<file path="config.mk">
export PLATFORM = asap7
export DESIGN_NAME = mux_nx1_sync
export DESIGN_NICKNAME = d
export VERILOG_FILES = /design/src/rtl/mux_nx1_sync.sv
export SDC_FILE = /design/constraint.sdc
export NUM_CORES = 1
export LEC_CHECK = 0
export BUFFER_PORTS_ARGS = -buffer_cell BUFx2_ASAP7_75t_R
export CAP_MARGIN = 20
export CORE_UTILIZATION = 40
export CORNER = TC
export DETAILED_ROUTE_END_ITERATION = 10
export PLACE_DENSITY = 0.66
export SLEW_MARGIN = 20
export SYNTH_ARGS = -nofsm -noshare
export SYNTH_HDL_FRONTEND = slang
export SYNTH_SLANG_ARGS = --single-unit
</file>
<file path="constraint.sdc">
# times in ps, capacitances in fF
create_clock -name clk -period 750 [get_ports clk]
set_input_delay 75 -clock clk [delete_from_list [all_inputs] [get_ports clk]]
set_output_delay 75 -clock clk [all_outputs]
set_load 5 [all_outputs]
</file>
<file path="src/rtl/mux_nx1_sync.sv">
// Registered N:1 valid/ready mux: DIRECT (external select) or SCAN (round-robin from PTR+1).
// Latency: 1 clock from input handshake to out_valid. Backpressure: the output register holds and in_ready stays 0 while out_valid & !out_ready.
module mux_nx1_sync #(
    parameter int N    = 8,
    parameter int W    = 8,
    parameter int SELW = 3
) (
    input  logic              clk,
    input  logic              rst,
    input  logic [N*W-1:0]    in_data,
    input  logic [N-1:0]      in_valid,
    output logic [N-1:0]      in_ready,
    input  logic [SELW-1:0]   sel,
    input  logic              mode,
    output logic [W-1:0]      out_data,
    output logic [SELW-1:0]   out_ch,
    output logic              out_valid,
    input  logic              out_ready,
    output logic              err
);

    localparam int NP = 2 ** SELW;
    localparam logic [SELW:0] NW = (SELW + 1)'(N);

    typedef enum logic {
        ST_DIRECT = 1'b0,
        ST_SCAN   = 1'b1
    } state_t;

    state_t state_q;
    state_t state_d;
    state_t mode_state;

    logic [SELW-1:0] ptr_q;
    logic [NP-1:0]   valid_pad;
    logic [NP*W-1:0] data_pad;

    logic            load;
    logic            switching;
    logic            sel_ok;
    logic            direct_hit;
    logic            scan_hit;
    logic [SELW-1:0] scan_k;
    logic [SELW:0]   scan_idx;
    logic [SELW-1:0] pick;
    logic            capture;

    // Padding to a power of two keeps every select in range, even for SEL >= N.
    assign valid_pad = NP'(in_valid);
    assign data_pad  = (NP * W)'(in_data);

    assign load       = !out_valid || out_ready;
    assign mode_state = mode ? ST_SCAN : ST_DIRECT;
    assign switching  = load && (mode_state != state_q);
    assign sel_ok     = ({1'b0, sel} < NW);
    assign direct_hit = sel_ok && valid_pad[sel];

    // Search PTR+1 .. PTR+N with modulo-N wrap, so PTR itself is checked last.
    always_comb begin
        scan_hit = 1'b0;
        scan_k   = '0;
        scan_idx = '0;
        for (int i = 1; i <= N; i++) begin
            scan_idx = {1'b0, ptr_q} + (SELW + 1)'(i);
            if (scan_idx >= NW) begin
                scan_idx = scan_idx - NW;
            end
            if (!scan_hit && valid_pad[scan_idx[SELW-1:0]]) begin
                scan_hit = 1'b1;
                scan_k   = scan_idx[SELW-1:0];
            end
        end
    end

    always_comb begin
        pick    = sel;
        capture = 1'b0;
        if (state_q == ST_SCAN) begin
            pick = scan_k;
        end
        if (!rst && load && !switching) begin
            capture = (state_q == ST_SCAN) ? scan_hit : direct_hit;
        end
        in_ready = capture ? (N'(1) << pick) : '0;
    end

    always_comb begin
        state_d = state_q;
        if (load) begin
            state_d = mode_state;
        end
    end

    always_ff @(posedge clk or posedge rst) begin
        if (rst) begin
            state_q <= ST_DIRECT;
        end else begin
            state_q <= state_d;
        end
    end

    always_ff @(posedge clk or posedge rst) begin
        if (rst) begin
            out_data  <= '0;
            out_ch    <= '0;
            out_valid <= 1'b0;
            err       <= 1'b0;
            ptr_q     <= SELW'(N - 1);
        end else begin
            if (state_q == ST_DIRECT && !sel_ok) begin
                err <= 1'b1;
            end
            if (capture) begin
                out_data  <= data_pad[pick*W +: W];
                out_ch    <= pick;
                out_valid <= 1'b1;
                if (state_q == ST_SCAN) begin
                    ptr_q <= pick;
                end
            end else if (load) begin
                out_valid <= 1'b0;
            end
        end
    end

endmodule

</file>
<file path="asap7_excerpts/config.mk">
# Excerpt of asap7/config.mk
# A value set with ?= is a default, which the design's own settings replace.
export DONT_USE_CELLS          = *x1p*_ASAP7* *xp*_ASAP7*
export DONT_USE_CELLS          += SDF* ICG*
export IO_PLACER_H             ?= M4
export IO_PLACER_V             ?= M5
export MIN_ROUTING_LAYER       ?= M2
export MIN_CLK_ROUTING_LAYER   ?= M4
export MAX_ROUTING_LAYER       ?= M7
</file>
<file path="asap7_excerpts/tech.lef">
# Excerpt of asap7/lef/asap7_tech_1x_201209.lef
LAYER M1
  TYPE ROUTING ;
  DIRECTION VERTICAL ;
  PITCH 0.036 ;
  WIDTH 0.018 ;
END M1
LAYER M2
  TYPE ROUTING ;
  DIRECTION HORIZONTAL ;
  WIDTH 0.018 ;
  PITCH 0.045 0.036 ;
END M2
LAYER M3
  TYPE ROUTING ;
  DIRECTION VERTICAL ;
  PITCH 0.036 ;
  WIDTH 0.018 ;
END M3
LAYER M4
  TYPE ROUTING ;
  DIRECTION HORIZONTAL ;
  PITCH 0.048 ;
  WIDTH 0.024 ;
END M4
LAYER M5
  TYPE ROUTING ;
  DIRECTION VERTICAL ;
  PITCH 0.048 ;
  WIDTH 0.024 ;
END M5
LAYER M6
  TYPE ROUTING ;
  DIRECTION HORIZONTAL ;
  PITCH 0.064 ;
  WIDTH 0.032 ;
END M6
LAYER M7
  TYPE ROUTING ;
  DIRECTION VERTICAL ;
  PITCH 0.064 ;
  WIDTH 0.032 ;
  TYPE ROUTING ;
  DIRECTION VERTICAL ;
END M7
# Excerpt of asap7/lef/asap7sc7p5t_28_R_1x_220121a.lef
SITE asap7sc7p5t
  CLASS CORE ;
  SIZE 0.054 BY 0.270 ;
END asap7sc7p5t
</file>
<file path="asap7_excerpts/setRC.tcl">
# Excerpt of asap7/setRC.tcl
# kohm/um and fF/um, for estimates until the routed wires are extracted.
set_layer_rc -layer M2 -resistance 4.62311E-02 -capacitance 1.84542E-01
set_layer_rc -layer M3 -resistance 3.63251E-02 -capacitance 1.53955E-01
set_layer_rc -layer M4 -resistance 2.03083E-02 -capacitance 1.89434E-01
set_layer_rc -layer M5 -resistance 1.93005E-02 -capacitance 1.71593E-01
set_layer_rc -layer M6 -resistance 1.18619E-02 -capacitance 1.76146E-01
set_layer_rc -layer M7 -resistance 1.25311E-02 -capacitance 1.47030E-01
set_wire_rc -signal -resistance 3.23151E-02 -capacitance 1.73323E-01
set_wire_rc -clock -resistance 5.13971E-02 -capacitance 1.44549E-01
</file>
<file path="asap7_excerpts/cells.lib">
/* An excerpt, not the whole library; the values are those that the flow read. Cells: for some kinds
   of gate, the type with the most instances after synthesis of the first run. Some cells of the
   worst setup path after layout of the first run are included. Some of that path's arcs have their
   delay table, with only the index points near the path's slews and loads. Of an arc's conditions,
   only those that set its delay on the path are kept. The other tables are samples, cut to their
   first index points. All files have the units and conditions of the first. Everything else is left
   out. */
/* asap7/lib/NLDM/asap7sc7p5t_AO_RVT_TT_nldm_211120.lib.gz */
library (asap7sc7p5t_AO_RVT_TT_nldm_211120) {
  delay_model : table_lookup;
  capacitive_load_unit (1,ff);
  leakage_power_unit : "1pW";
  time_unit : "1ps";
  voltage_unit : "1V";
  nom_temperature : 25;
  nom_voltage : 0.7;
  operating_conditions (PVT_0P7V_25C) {
    process : 1;
    temperature : 25;
    voltage : 0.7;
  }
  lu_table_template (delay_template_7x7_x1) {
    variable_1 : input_net_transition;
    variable_2 : total_output_net_capacitance;
  }
  cell (AO21x1_ASAP7_75t_R) {
    area : 0.08748;
    pin (Y) {
      direction : output;
      function : "(A1 * A2) + (B)";
      timing () {
        related_pin : "A2";
        timing_sense : positive_unate;
        timing_type : combinational;
        cell_rise (delay_template_7x7_x1) {
          index_1 ("20, 40, 80, 160");
          index_2 ("11.52, 23.04, 46.08");
          values ( \
            "64.8235, 110.225, 200.943", \
            "69.168, 114.581, 205.303", \
            "75.0325, 120.461, 211.18", \
            "82.2048, 127.989, 218.891" \
          );
        }
      }
    }
    pin (A1) {
      direction : input;
      capacitance : 0.556025;
    }
    pin (A2) {
      direction : input;
      capacitance : 0.57002;
    }
    pin (B) {
      direction : input;
      capacitance : 0.570737;
    }
  }
}
/* asap7/lib/NLDM/asap7sc7p5t_INVBUF_RVT_TT_nldm_220122.lib.gz */
library (asap7sc7p5t_INVBUF_RVT_TT_nldm_211120) {
  lu_table_template (delay_template_7x7_x1) {
    variable_1 : input_net_transition;
    variable_2 : total_output_net_capacitance;
  }
  cell (BUFx2_ASAP7_75t_R) {
    area : 0.0729;
    pin (Y) {
      direction : output;
      function : "A";
      timing () {
        related_pin : "A";
        timing_sense : positive_unate;
        timing_type : combinational;
        cell_rise (delay_template_7x7_x1) {
          index_1 ("10, 20, 40");
          index_2 ("2.88, 5.76");
          values ( \
            "22.2233, 28.3809", \
            "25.515, 31.5351", \
            "31.04, 37.1229" \
          );
        }
      }
    }
    pin (A) {
      direction : input;
      capacitance : 0.534279;
    }
  }
  cell (INVx1_ASAP7_75t_R) {
    area : 0.04374;
    leakage_power () {
      value : 51.1588;
    }
    pin (Y) {
      direction : output;
      function : "!A";
    }
    pin (A) {
      direction : input;
      capacitance : 0.619928;
    }
  }
}
/* asap7/lib/NLDM/asap7sc7p5t_OA_RVT_TT_nldm_211120.lib.gz */
library (asap7sc7p5t_OA_RVT_TT_nldm_211120) {
  lu_table_template (delay_template_7x7_x1) {
    variable_1 : input_net_transition;
    variable_2 : total_output_net_capacitance;
  }
  cell (OA211x2_ASAP7_75t_R) {
    area : 0.11664;
    leakage_power () {
      value : 158.446;
    }
    pin (Y) {
      direction : output;
      function : "(A1 * B * C) + (A2 * B * C)";
      timing () {
        related_pin : "C";
        timing_sense : positive_unate;
        timing_type : combinational;
        when : "(A1 * A2 * B)";
        cell_fall (delay_template_7x7_x1) {
          index_1 ("10, 20");
          index_2 ("2.88, 5.76, 11.52");
          values ( \
            "42.7264, 49.1665, 59.8445", \
            "46.1781, 52.5883, 63.3702" \
          );
        }
      }
    }
    pin (A1) {
      direction : input;
      capacitance : 0.488092;
    }
    pin (A2) {
      direction : input;
      capacitance : 0.516908;
    }
    pin (B) {
      direction : input;
      capacitance : 0.393812;
    }
    pin (C) {
      direction : input;
      capacitance : 0.404454;
    }
  }
}
/* asap7/lib/NLDM/asap7sc7p5t_SIMPLE_RVT_TT_nldm_211120.lib.gz */
library (asap7sc7p5t_SIMPLE_RVT_TT_nldm_211120) {
  lu_table_template (delay_template_7x7_x1) {
    variable_1 : input_net_transition;
    variable_2 : total_output_net_capacitance;
  }
  power_lut_template (power_template_7x7_x1) {
    variable_1 : input_transition_time;
    variable_2 : total_output_net_capacitance;
  }
  cell (AND3x1_ASAP7_75t_R) {
    area : 0.08748;
    leakage_power () {
      value : 100.76;
    }
    pin (Y) {
      direction : output;
      function : "(A * B * C)";
      timing () {
        related_pin : "B";
        timing_sense : positive_unate;
        timing_type : combinational;
        cell_rise (delay_template_7x7_x1) {
          index_1 ("80, 160, 320");
          index_2 ("0.72, 1.44");
          values ( \
            "36.0929, 39.9638", \
            "44.0733, 48.1499", \
            "55.2132, 59.7234" \
          );
        }
      }
      internal_power () {
        related_pin : "C";
        rise_power (power_template_7x7_x1) {
          index_1 ("5, 10, 20");
          index_2 ("0.72, 1.44");
          values ( \
            "0.0961498, 0.100344", \
            "0.092988, 0.09699", \
            "0.0883267, 0.0919577" \
          );
        }
      }
    }
    pin (A) {
      direction : input;
      capacitance : 0.589755;
    }
    pin (B) {
      direction : input;
      capacitance : 0.553015;
    }
    pin (C) {
      direction : input;
      capacitance : 0.55229;
    }
  }
  cell (NAND2x1_ASAP7_75t_R) {
    area : 0.08748;
    leakage_power () {
      value : 91.2355;
    }
    pin (Y) {
      direction : output;
      function : "(!A) + (!B)";
      timing () {
        related_pin : "A";
        timing_sense : negative_unate;
        timing_type : combinational;
        cell_rise (delay_template_7x7_x1) {
          index_1 ("80, 160");
          index_2 ("2.88, 5.76, 11.52");
          values ( \
            "43.9521, 58.3469, 81.6269", \
            "60.5689, 80.4883, 110.823" \
          );
        }
      }
    }
    pin (A) {
      direction : input;
      capacitance : 0.990183;
    }
    pin (B) {
      direction : input;
      capacitance : 0.990331;
    }
  }
}
</file>
-- The excerpt's cells in the synthesized netlist of the first run
- cells by type (cell ; count ; total area (um^2)):
    AND3x1 ; 76 ; 6.648
    OA211x2 ; 28 ; 3.266
    NAND2x1 ; 27 ; 2.362
    INVx1 ; 22 ; 0.962
    BUFx2 ; 15 ; 1.094
    AO21x1 ; 12 ; 1.050
    other types (34) ; 160 ; 22.920
    total ; 340 ; 38.302

-- Slew, load and delay along the final worst setup path of the first run
With extracted wires. A load is pins plus wire; the timer also models wire resistance, so a delay can differ from the table's value at that load.
- path kind: reg-to-output
- clock arrival at the launching flip-flop: 44.2 ps
- arcs (cell ; timing arc ; edges ; input wire delay (ps) ; slew at the input (ps) ; fanout ; load (fF) ; arc delay (ps)):
    DFFASRHQNx1 ; CLK to QN ; rise to fall ; 0.0 ; 29.0 ; 18 ; 15.09 ; 120.5
    NAND2x1 ; A to Y ; fall to rise ; 1.9 ; 122.6 ; 4 ; 3.34 ; 55.5
    XNOR2x2 ; B to Y ; rise to fall ; 0.2 ; 61.2 ; 4 ; 4.07 ; 51.0
    OR3x1 ; C to Y ; fall to fall ; 0.3 ; 22.6 ; 3 ; 1.60 ; 35.9
    OA211x2 ; C to Y ; fall to fall ; 0.1 ; 18.4 ; 5 ; 3.70 ; 47.3
    AO21x1 ; A1 to Y ; fall to fall ; 0.3 ; 23.7 ; 1 ; 1.03 ; 26.7
    AOI22x1 ; B1 to Y ; fall to rise ; 0.1 ; 12.0 ; 3 ; 2.37 ; 21.0
    AO21x1 ; A2 to Y ; rise to rise ; 0.1 ; 53.1 ; 34 ; 23.28 ; 114.4
    AND3x1 ; B to Y ; rise to rise ; 6.2 ; 220.7 ; 1 ; 0.62 ; 47.7
    BUFx2 ; A to Y ; rise to rise ; 0.0 ; 16.0 ; 1 ; 5.17 ; 28.8
- arrival: 602.6 ps
- data required time: 675.0 ps
- path slack: 72.4 ps

==> results of run 1 <==
flip-flops by register name (all words and copies together) (netlist names):
name and cells:
out_ch 3, out_data 8, out_valid 1, ptr_q 3, state_q 1
final cells by class:
| class | instances | area share (%) |
|---|---|---|
| Timing Repair Buffer | 103 | 16.2 |
| Multi-Input combinational cell | 273 | 61.6 |
| Tie cell | 17 | 1.59 |
| Inverter | 25 | 2.43 |
| Tap cell | 70 | 4.36 |
| Sequential cell | 16 | 13.0 |
| Clock buffer | 4 | 0.841 |
cells by family (layout without fill, tap and decap cells):
| family | Yosys count | count (layout) | synth area share [%] |
|---|---|---|---|
| xor gates and xnor gates | 5 | 5 | 2.09 |
| and+or+nand+nor | 180 | 180 | 44.9 |
| AOI/OAI and AO/OA | 88 | 88 | 28.4 |
| buffers and inverters | 49 | 132 | 8.56 |
| DFF | 16 | 16 | 15.8 |
| other | 2 | 17 | 0.228 |
metal layers:
metal | vias to the layer above | routed length [um] | track usage [%]
M1 | 1467 | - | -
M2 | 1982 | 387 | 20.8
M3 | 294 | 488 | 18.0
M4 | 74 | 127 | 2.70
M5 | 0 | 77 | 3.01
M6 | 0 | 0 | 0
M7 | - | 0 | 0
power breakdown:
| part | switching, mW | internal [mW] |
|---|---|---|
| clock | 0.00848 | 0.00858 |
| combinational | 0.241 | 0.193 |
| sequential | 0.0133 | 0.0416 |
critical path: stages (launching register included):
cell and delay (ps):
DFFASRHQNx1 120, NAND2x1 55, XNOR2x2 51, OR3x1 36, OA211x2 47, AO21x1 27
AOI22x1 21, AO21x1 114, AND3x1 48, BUFx2 29
through the flow:
| stage | power, mW | area (sq um) | hold WS [ps] |
|---|---|---|---|
| floorplan | 0.445 | 39.0 | 83.8 |
| global placement | 0.482 | 46.4 | 69.6 |
| detailed placement | 0.485 | 46.4 | 70.3 |
| CTS | 0.502 | 46.8 | 59.2 |
| global route | 0.524 | 46.8 | 57.6 |
| finish | 0.506 | 46.8 | 59.0 |
final timing paths:
check | start | slack [ps] | endpoint
worst max-delay path | ptr_q[1] | 72 | in_ready[0]
worst min-delay path | out_ready | 59 | state_q
worst max register to register | ptr_q[1] | 131 | out_data[3]
worst min register to register | out_ch[0] | 68 | out_ch[0]
max in group asynchronous | rst | 616 | ptr_q[1]
min in group asynchronous | rst | 64 | out_valid
synthesized netlist by cell type, types with 2 or more instances:
| master | count |
|---|---|
| AND2x2 | 13 |
| AND3x1 | 76 |
| AND4x1 | 5 |
| AND5x1 | 3 |
| AO211x2 | 3 |
| AO21x1 | 12 |
| AO21x2 | 2 |
| AO22x1 | 8 |
| AOI21x1 | 4 |
| AOI22x1 | 9 |
| BUFx2 | 15 |
| BUFx3 | 4 |
| BUFx6f | 4 |
| DFFASRHQNx1 | 16 |
| INVx1 | 22 |
| INVx2 | 3 |
| NAND2x1 | 27 |
| NOR2x1 | 5 |
| NOR3x1 | 8 |
| OA211x2 | 28 |
| OA21x2 | 12 |
| OA31x2 | 2 |
| OAI21x1 | 4 |
| OR2x2 | 5 |
| OR3x1 | 9 |
| OR4x1 | 14 |
| OR5x1 | 11 |
| XNOR2x2 | 4 |
==> flow_metrics.env, run 1 <==
export IMPL_die_area_sq_um=139
export IMPL_hold_path_class="in -> reg"
export IMPL_dp_hpwl_um=885
export IMPL_netlist_area_sq_um=38.3
export IMPL_fill_cells=525
export IMPL_cts_clk_slew_worst_paths_ps=29
export IMPL_seq_area_sq_um=6.07
export IMPL_tightest_slew_ps=221
export IMPL_slew_violations=0
export IMPL_viasPerCell=7.51
export IMPL_status="finished clean"
export IMPL_ctsHoldBuffers=0
export IMPL_timing_max_cap_violations=0
export IMPL_synth_seq_cells=16
export IMPL_layout_commonest_cell="BUFx2"
export IMPL_placedCellCount=504
export IMPL_tns_ps=0
export IMPL_min_period_ps=678
export IMPL_end_kind="output pin"
export IMPL_synth_area_leader_cell="AND3x1"
export IMPL_crit_required_ps=675
export IMPL_wl_mm=1.08
export IMPL_io_pins=100
export IMPL_grt_pass1_wl_mm=1.66
export IMPL_clock_latency_ps=44
export IMPL_syn_to_final_growth_pct=22.3
export IMPL_pre_cts_ws_ps=136
export IMPL_syn_avg_cell_area_sq_um=0.113
export IMPL_yosysSeqAreaShare_pct=15.8
export IMPL_ir_drop_mv=3.17
export IMPL_place_gp_congestion=0.557
export IMPL_cp_max_fo=34
export IMPL_antenna_left=0
export IMPL_overflow=0
export IMPL_grt_max_degree=35
export IMPL_max_slew_margin_rel_pct=31.0
export IMPL_start_util_pct=41.7
export IMPL_synth_cell_types=40
export IMPL_layout_setup_ws_ps=72.4
export IMPL_yosys_top_cells_area="AND3x1, DFFASRHQNx1, OA211x2, NAND2x1, OR4x1"
export IMPL_grt_pass1_vias=3563
export IMPL_cp_start_kind="register"
export IMPL_hold_violations=0
export IMPL_drc_errors=0
export IMPL_fmax_mhz=1480
export IMPL_port_buffers=98
export IMPL_cts_tree="built"
export IMPL_vias=3817
export IMPL_dr_pass1_iters=4
export IMPL_wl_per_cell_um=2.13
export IMPL_grt_util_all_layers_pct=9.12
export IMPL_multi_input_area_sq_um=28.9
export IMPL_clk_path_buf_depth=2
export IMPL_rr_worst_depth=11
export IMPL_h_tree_depth=1
export IMPL_drtIter0Drc=150
export IMPL_async_reset_ff_share_pct=100
export IMPL_finalSetupViolCount=0
export IMPL_diodes=0
export IMPL_synth_flop_cell="DFFASRHQNx1"
export IMPL_path_class="reg -> out"
export IMPL_yosysWarnings=1
export IMPL_powerDensity_nw_per_um2=10800
export IMPL_cts_root_buf="BUFx2"
export IMPL_critPathArrivalTime_ps=603
export IMPL_holdPathStages=3
export IMPL_synth_top_cell_area_share_pct=17.4
export IMPL_cts_setup_buffers=0
export IMPL_design_core_area_sq_um=91.9
export IMPL_p_leak_nw=34.2
export IMPL_fin_util_pct=51.0
export IMPL_instances_no_fill=508
export IMPL_period_share_pct=90.3
export IMPL_final_cell_mix="BUFx2, AND3x1, OA211x2, NAND2x1, INVx1"
export IMPL_die_h_um=11.8
export IMPL_cts_resized=0
export IMPL_rows=35
export IMPL_fp_dieW_um=11.8
export IMPL_skew_ps=2.15
export IMPL_cts_buffers=3
export IMPL_cts_sinks=16
export IMPL_nets=518
export IMPL_rsz0062_at_grt="false"
export IMPL_syn_inst=340
export IMPL_layout_drive_gt1_share_pct=42.2
Power figures use the tool's default switching activity.
==> run 2: changes to the inputs <==
==> constraint.sdc (replaced) <==
# times in ps, capacitances in fF
create_clock -name clk -period 840 [get_ports clk]
set_input_delay 84 -clock clk [delete_from_list [all_inputs] [get_ports clk]]
set_output_delay 84 -clock clk [all_outputs]
set_load 10 [all_outputs]
==> run 2 against run 1 <==
  * Clock skew hardly changed
  * Flip-flop and latch count stayed put
  * Clock-buffer cell count stayed put
  * Die area stayed put
  * Critical path depth is 1 higher
  * Cell area is 0.19% lower
  * Register-to-register slack better by 67 ps
  * Critical path type unchanged
==> flow_metrics.env, run 2 (same netlist as run 1, synthesis figures left out) <==
export IMPL_fill_cells=531
export IMPL_cts_root_buf="BUFx2"
export IMPL_wl_per_cell_um=2.13
export IMPL_start_util_pct=41.7
export IMPL_layout_drive_gt1_share_pct=42.1
export IMPL_drtIter0Drc=78
export IMPL_skew_ps=2.14
export IMPL_ir_drop_mv=3.24
export IMPL_cts_setup_buffers=0
export IMPL_critPathArrivalTime_ps=641
export IMPL_grt_max_degree=38
export IMPL_design_core_area_sq_um=91.9
export IMPL_h_tree_depth=1
export IMPL_drc_errors=0
export IMPL_hold_path_class="in -> reg"
export IMPL_hold_violations=0
export IMPL_p_leak_nw=34.1
export IMPL_overflow=0
export IMPL_die_h_um=11.8
export IMPL_crit_required_ps=756
export IMPL_cp_start_kind="register"
export IMPL_fin_util_pct=50.9
export IMPL_antenna_left=0
export IMPL_cp_max_fo=36
export IMPL_end_kind="output pin"
export IMPL_rows=35
export IMPL_layout_commonest_cell="BUFx2"
export IMPL_hold_ws_ps=68.5
export IMPL_crit_chain="BUFx3 -> OR2x2 -> XNOR2x2 -> OR3x1 -> OA211x2 -> AO31x2 -> AOI22x1 -> AO21x1 -> AND3x1 -> BUFx2"
export IMPL_cpPeakStageDelay_ps=118
export IMPL_rsz0062_at_grt="false"
export IMPL_syn_to_final_growth_pct=22.0
export IMPL_diodes=0
export IMPL_cts_clk_slew_worst_paths_ps=29
export IMPL_path_class="reg -> out"
export IMPL_dp_hpwl_um=875
export IMPL_clk_path_buf_depth=2
export IMPL_cts_resized=0
export IMPL_nets=517
export IMPL_fmax_mhz=1380
export IMPL_regMostFlops="out_data"
export IMPL_period_share_pct=86.3
export IMPL_wl_mm=1.08
export IMPL_grt_pass1_wl_mm=1.65
export IMPL_tns_ps=0
export IMPL_cts_tree="built"
export IMPL_largest_register_ffs=8
export IMPL_final_cell_mix="BUFx2, AND3x1, OA211x2, NAND2x1, INVx1"
export IMPL_ctsHoldBuffers=0
export IMPL_dr_pass1_iters=4
export IMPL_finalPower_mw=0.464
export IMPL_status="finished clean"
export IMPL_grt_pass1_vias=3560
export IMPL_powerDensity_nw_per_um2=9930
export IMPL_io_pins=100
export IMPL_fp_dieW_um=11.8
export IMPL_slew_violations=0
export IMPL_clock_latency_ps=44
export IMPL_viasPerCell=7.60
export IMPL_max_slew_margin_rel_pct=25.4
export IMPL_finalSetupViolCount=0
export IMPL_tightest_slew_ps=239
export IMPL_timing_max_cap_violations=0
export IMPL_cts_buffers=3
export IMPL_min_period_ps=725
export IMPL_top_regs="out_data x8, out_ch x3, ptr_q x3"
export IMPL_cts_sinks=16
export IMPL_crit_slowest_cell="AO21x1"
export IMPL_place_gp_congestion=0.568
export IMPL_port_buffers=98
export IMPL_grt_util_all_layers_pct=9.06
export IMPL_die_area_sq_um=139
export IMPL_vias=3852
run 2: changes by cell type in the layout (fill, tap and decap cells not counted), sizes merged:
cell	change
BUF	-1
run 2: final cells by class:
| type | instances | area [sq um] | share of cell area (%) |
|---|---|---|---|
| timing repair buffer | 102 | 7.49 | 16.0 |
| tap | 70 | 2.04 | 4.37 |
| multi-input combinational | 273 | 28.9 | 61.8 |
| sequential | 16 | 6.07 | 13.0 |
| tie | 17 | 0.744 | 1.59 |
| inverter | 25 | 1.14 | 2.43 |
| clock buffer | 4 | 0.394 | 0.842 |
run 2: layer usage:
metal,track usage [%],wire (um)
M4,2.03,131
M6,0,0
M2,20.9,379
M7,0,0
M3,17.8,490
M5,3.43,77
run 2: report_power, final:
part / switching (mW) / total (mW) / internal, mW / leakage [nW]
logic: 0.226 / 0.397 / 0.171 / 30.7
registers: 0.0148 / 0.0520 / 0.0372 / 2.94
clock network: 0.00751 / 0.0152 / 0.00766 / 0.443
run 2: worst paths after layout:
path | to | cells after the start | startpoint | slack (ps)
max | in_ready[0] | 10 | ptr_q[0] | 115
min | state_q | 3 | out_ready | 68
max reg2reg | out_data[3] | 11 | ptr_q[0] | 198
min reg2reg | out_ch[0] | 2 | out_ch[0] | 69
max in group asynchronous | ptr_q[1] | 2 | rst | 699
min in group asynchronous | out_ch[0] | 2 | rst | 73
run 2: critical path: cells and delay by family, from the launching register on:
family	cells	cell delay, ps
simple gates	3	122
xor+xnor	1	43
compound gates	4	205
flops	1	116
buf+inv	2	95
run 2: per-stage QoR:
stage / instance area, sq um / worst slack (ps) / cells
2_1_floorplan: 39.0 / 320 / 355
3_3_place_gp: 46.3 / 185 / 503
3_5_place_dp: 46.3 / 181 / 503
4_1_cts: 46.7 / 128 / 507
5_1_grt: 46.7 / 98.1 / 507
6_report: 46.7 / 115 / 507
==> run 3: changes to the inputs <==
--- a/config.mk
+++ b/config.mk
@@ -10,7 +10,7 @@
 export CORE_UTILIZATION = 40
 export CORNER = TC
 export DETAILED_ROUTE_END_ITERATION = 10
-export PLACE_DENSITY = 0.66
+export PLACE_DENSITY = 0.78
 export SLEW_MARGIN = 20
 export SYNTH_ARGS = -nofsm -noshare
 export SYNTH_HDL_FRONTEND = slang
==> constraint.sdc (replaced) <==
# times in ps, capacitances in fF
create_clock -name clk -period 635 [get_ports clk]
set_input_delay 63.5 -clock clk [delete_from_list [all_inputs] [get_ports clk]]
set_output_delay 63.5 -clock clk [all_outputs]
set_load 10 [all_outputs]
==> run 3 against run 2 <==
  * Sequential share of layout area decreased by 0.088 points
  * Largest power group unchanged
  * Non-clock buffer count increased by 3
  * Register-to-register slack got worse by 140 ps
  * Cell area increased by 0.69%
  * Clock-buffer cell count unchanged
  * Highest routed layer unchanged
  * Critical path depth unchanged
  * Clock skew increased by 2.0 ps
  * Largest cell class unchanged
  * Critical endpoint is now in_ready[5]
  * Power increased by 34%
==> flow_metrics.env, run 3 (same netlist as run 1, synthesis figures left out) <==
export IMPL_slew_violations=0
export IMPL_wl_per_cell_um=2.14
export IMPL_layout_setup_ws_ps=37.6
export IMPL_hold_ws_ps=48.3
export IMPL_seq_area_sq_um=6.07
export IMPL_pre_cts_ws_ps=71.1
export IMPL_grt_util_all_layers_pct=9.35
export IMPL_grt_pass1_vias=3549
export IMPL_drc_errors=0
export IMPL_h_tree_depth=1
export IMPL_start_util_pct=41.7
export IMPL_fp_dieW_um=11.8
export IMPL_regMostFlops="out_data"
export IMPL_dp_hpwl_um=901
export IMPL_design_area_sq_um=47.1
export IMPL_grt_max_degree=32
export IMPL_io_pins=100
export IMPL_crit_required_ps=572
export IMPL_die_h_um=11.8
export IMPL_syn_to_final_growth_pct=22.9
export IMPL_layout_drive_gt1_share_pct=42.5
export IMPL_die_area_sq_um=139
export IMPL_min_to="state_q"
export IMPL_vias=3914
export IMPL_final_cell_mix="BUFx2, AND3x1, OA211x2, NAND2x1, INVx1"
export IMPL_path_class="reg -> out"
export IMPL_status="finished clean"
export IMPL_cts_tree="built"
export IMPL_multi_input_area_sq_um=28.9
export IMPL_cts_setup_buffers=0
export IMPL_clock_latency_ps=45
export IMPL_place_area_sq_um=46.7
export IMPL_finalSetupViolCount=0
export IMPL_clk_path_buf_depth=2
export IMPL_r2r_slack_ps=56
export IMPL_period_share_pct=94.1
export IMPL_tns_ps=0
export IMPL_power_internal_mw=0.288
export IMPL_finalPower_mw=0.622
export IMPL_design_core_area_sq_um=91.9
export IMPL_cts_resized=0
export IMPL_skew_ps=4.12
export IMPL_tightest_slew_ps=150
export IMPL_cts_root_buf="BUFx2"
export IMPL_overflow=0
export IMPL_clkPwrFrac_pct=3.2
export IMPL_critPathArrivalTime_ps=534
export IMPL_cts_buffers=3
export IMPL_timing_max_cap_violations=0
export IMPL_r2r_end="out_data[0]"
export IMPL_nets=520
export IMPL_fill_cells=504
export IMPL_cp_max_fo=22
export IMPL_powerDensity_nw_per_um2=13200
export IMPL_rows=35
export IMPL_p_sw_mw=0.334
export IMPL_dr_pass1_iters=4
export IMPL_rsz0062_at_grt="false"
export IMPL_hp_start="out_ready"
export IMPL_ctsHoldBuffers=0
export IMPL_fmax_mhz=1670
export IMPL_antenna_left=0
export IMPL_wl_mm=1.09
export IMPL_min_period_ps=597
export IMPL_largest_register_ffs=8
export IMPL_place_gp_congestion=0.560
export IMPL_layout_commonest_cell="BUFx2"
export IMPL_top_regs="out_data x8, out_ch x3, ptr_q x3"
export IMPL_hold_path_class="in -> reg"
export IMPL_holdPathStages=3
export IMPL_share_comb_of_total_power_pct=86.1
export IMPL_p_leak_nw=34.6
export IMPL_cts_sinks=16
export IMPL_ir_drop_mv=5.82
export IMPL_cts_clk_slew_worst_paths_ps=28
export IMPL_max_slew_margin_rel_pct=53.0
export IMPL_grt_pass1_wl_mm=1.69
export IMPL_drtIter0Drc=131
export IMPL_rr_worst_depth=12
export IMPL_port_buffers=98
export IMPL_diodes=0
export IMPL_hold_violations=0
export IMPL_viasPerCell=7.67
export IMPL_end_kind="output pin"
export IMPL_rr_startpoint="ptr_q[0]"
export IMPL_sequentialPowerShare_pct=10.7
export IMPL_cp_start_kind="register"
export IMPL_switching_share_pct=53.7
==> run 3: per-layer routing <==
metal / wire (um) / vias to the layer above / global-route usage, %
M7: 0 / - / 0
M6: 0 / 0 / 0
M5: 87 / 0 / 3.73
M4: 159 / 83 / 2.30
M3: 508 / 379 / 18.4
M2: 337 / 1981 / 21.2
M1: - / 1471 / -
==> run 3: worst max-delay path by stage <==
| stage | from | to | slack, ps | depth (start not counted) |
|---|---|---|---|---|
| finish | ptr_q[0] | in_ready[5] | 38 | 10 |
| global route | ptr_q[0] | in_ready[5] | 23 | 10 |
| CTS | ptr_q[0] | in_ready[1] | 43 | 10 |
| detailed placement | ptr_q[0] | out_data[1] | 71 | 12 |
| global placement | ptr_q[0] | out_data[5] | 78 | 12 |
| floorplan | ptr_q[0] | in_ready[2] | 135 | 10 |
==> run 3: power by group through the flow <==
stage / combinational (mW) / sequential (mW) / clock, mW
global route: 0.553 / 0.0672 / 0.0210
detailed placement: 0.528 / 0.0669 / 0
finish: 0.535 / 0.0664 / 0.0199
global placement: 0.524 / 0.0671 / 0
CTS: 0.530 / 0.0661 / 0.0200
floorplan: 0.492 / 0.0572 / 0
==> run 3: cell type report <==
cell class,instances,share of cell area (%)
clock buffer,4,0.836
sequential,16,12.9
inverter,25,2.42
timing repair buffer,105,16.6
tie,17,1.58
tap,70,4.34
multi-input combinational,273,61.3
==> run 3: through the flow <==
stage                     cells  utilization (%)
final                       510             51.2
after global routing        510             51.2
after CTS                   510             51.2
after detailed placement    506             50.8
after global placement      506             50.8
after floorplan             355                -
==> run 3: worst max-delay path, cell delays in order (launching register included) <==
cell         delay, ps
DFFASRHQNx1        101
BUFx6f              45
AND2x2              30
AOI21x1             29
AO22x1              39
OA211x2             37
AND5x1              49
NOR3x1              23
AOI21x1             51
AND3x1              39
BUFx2               38
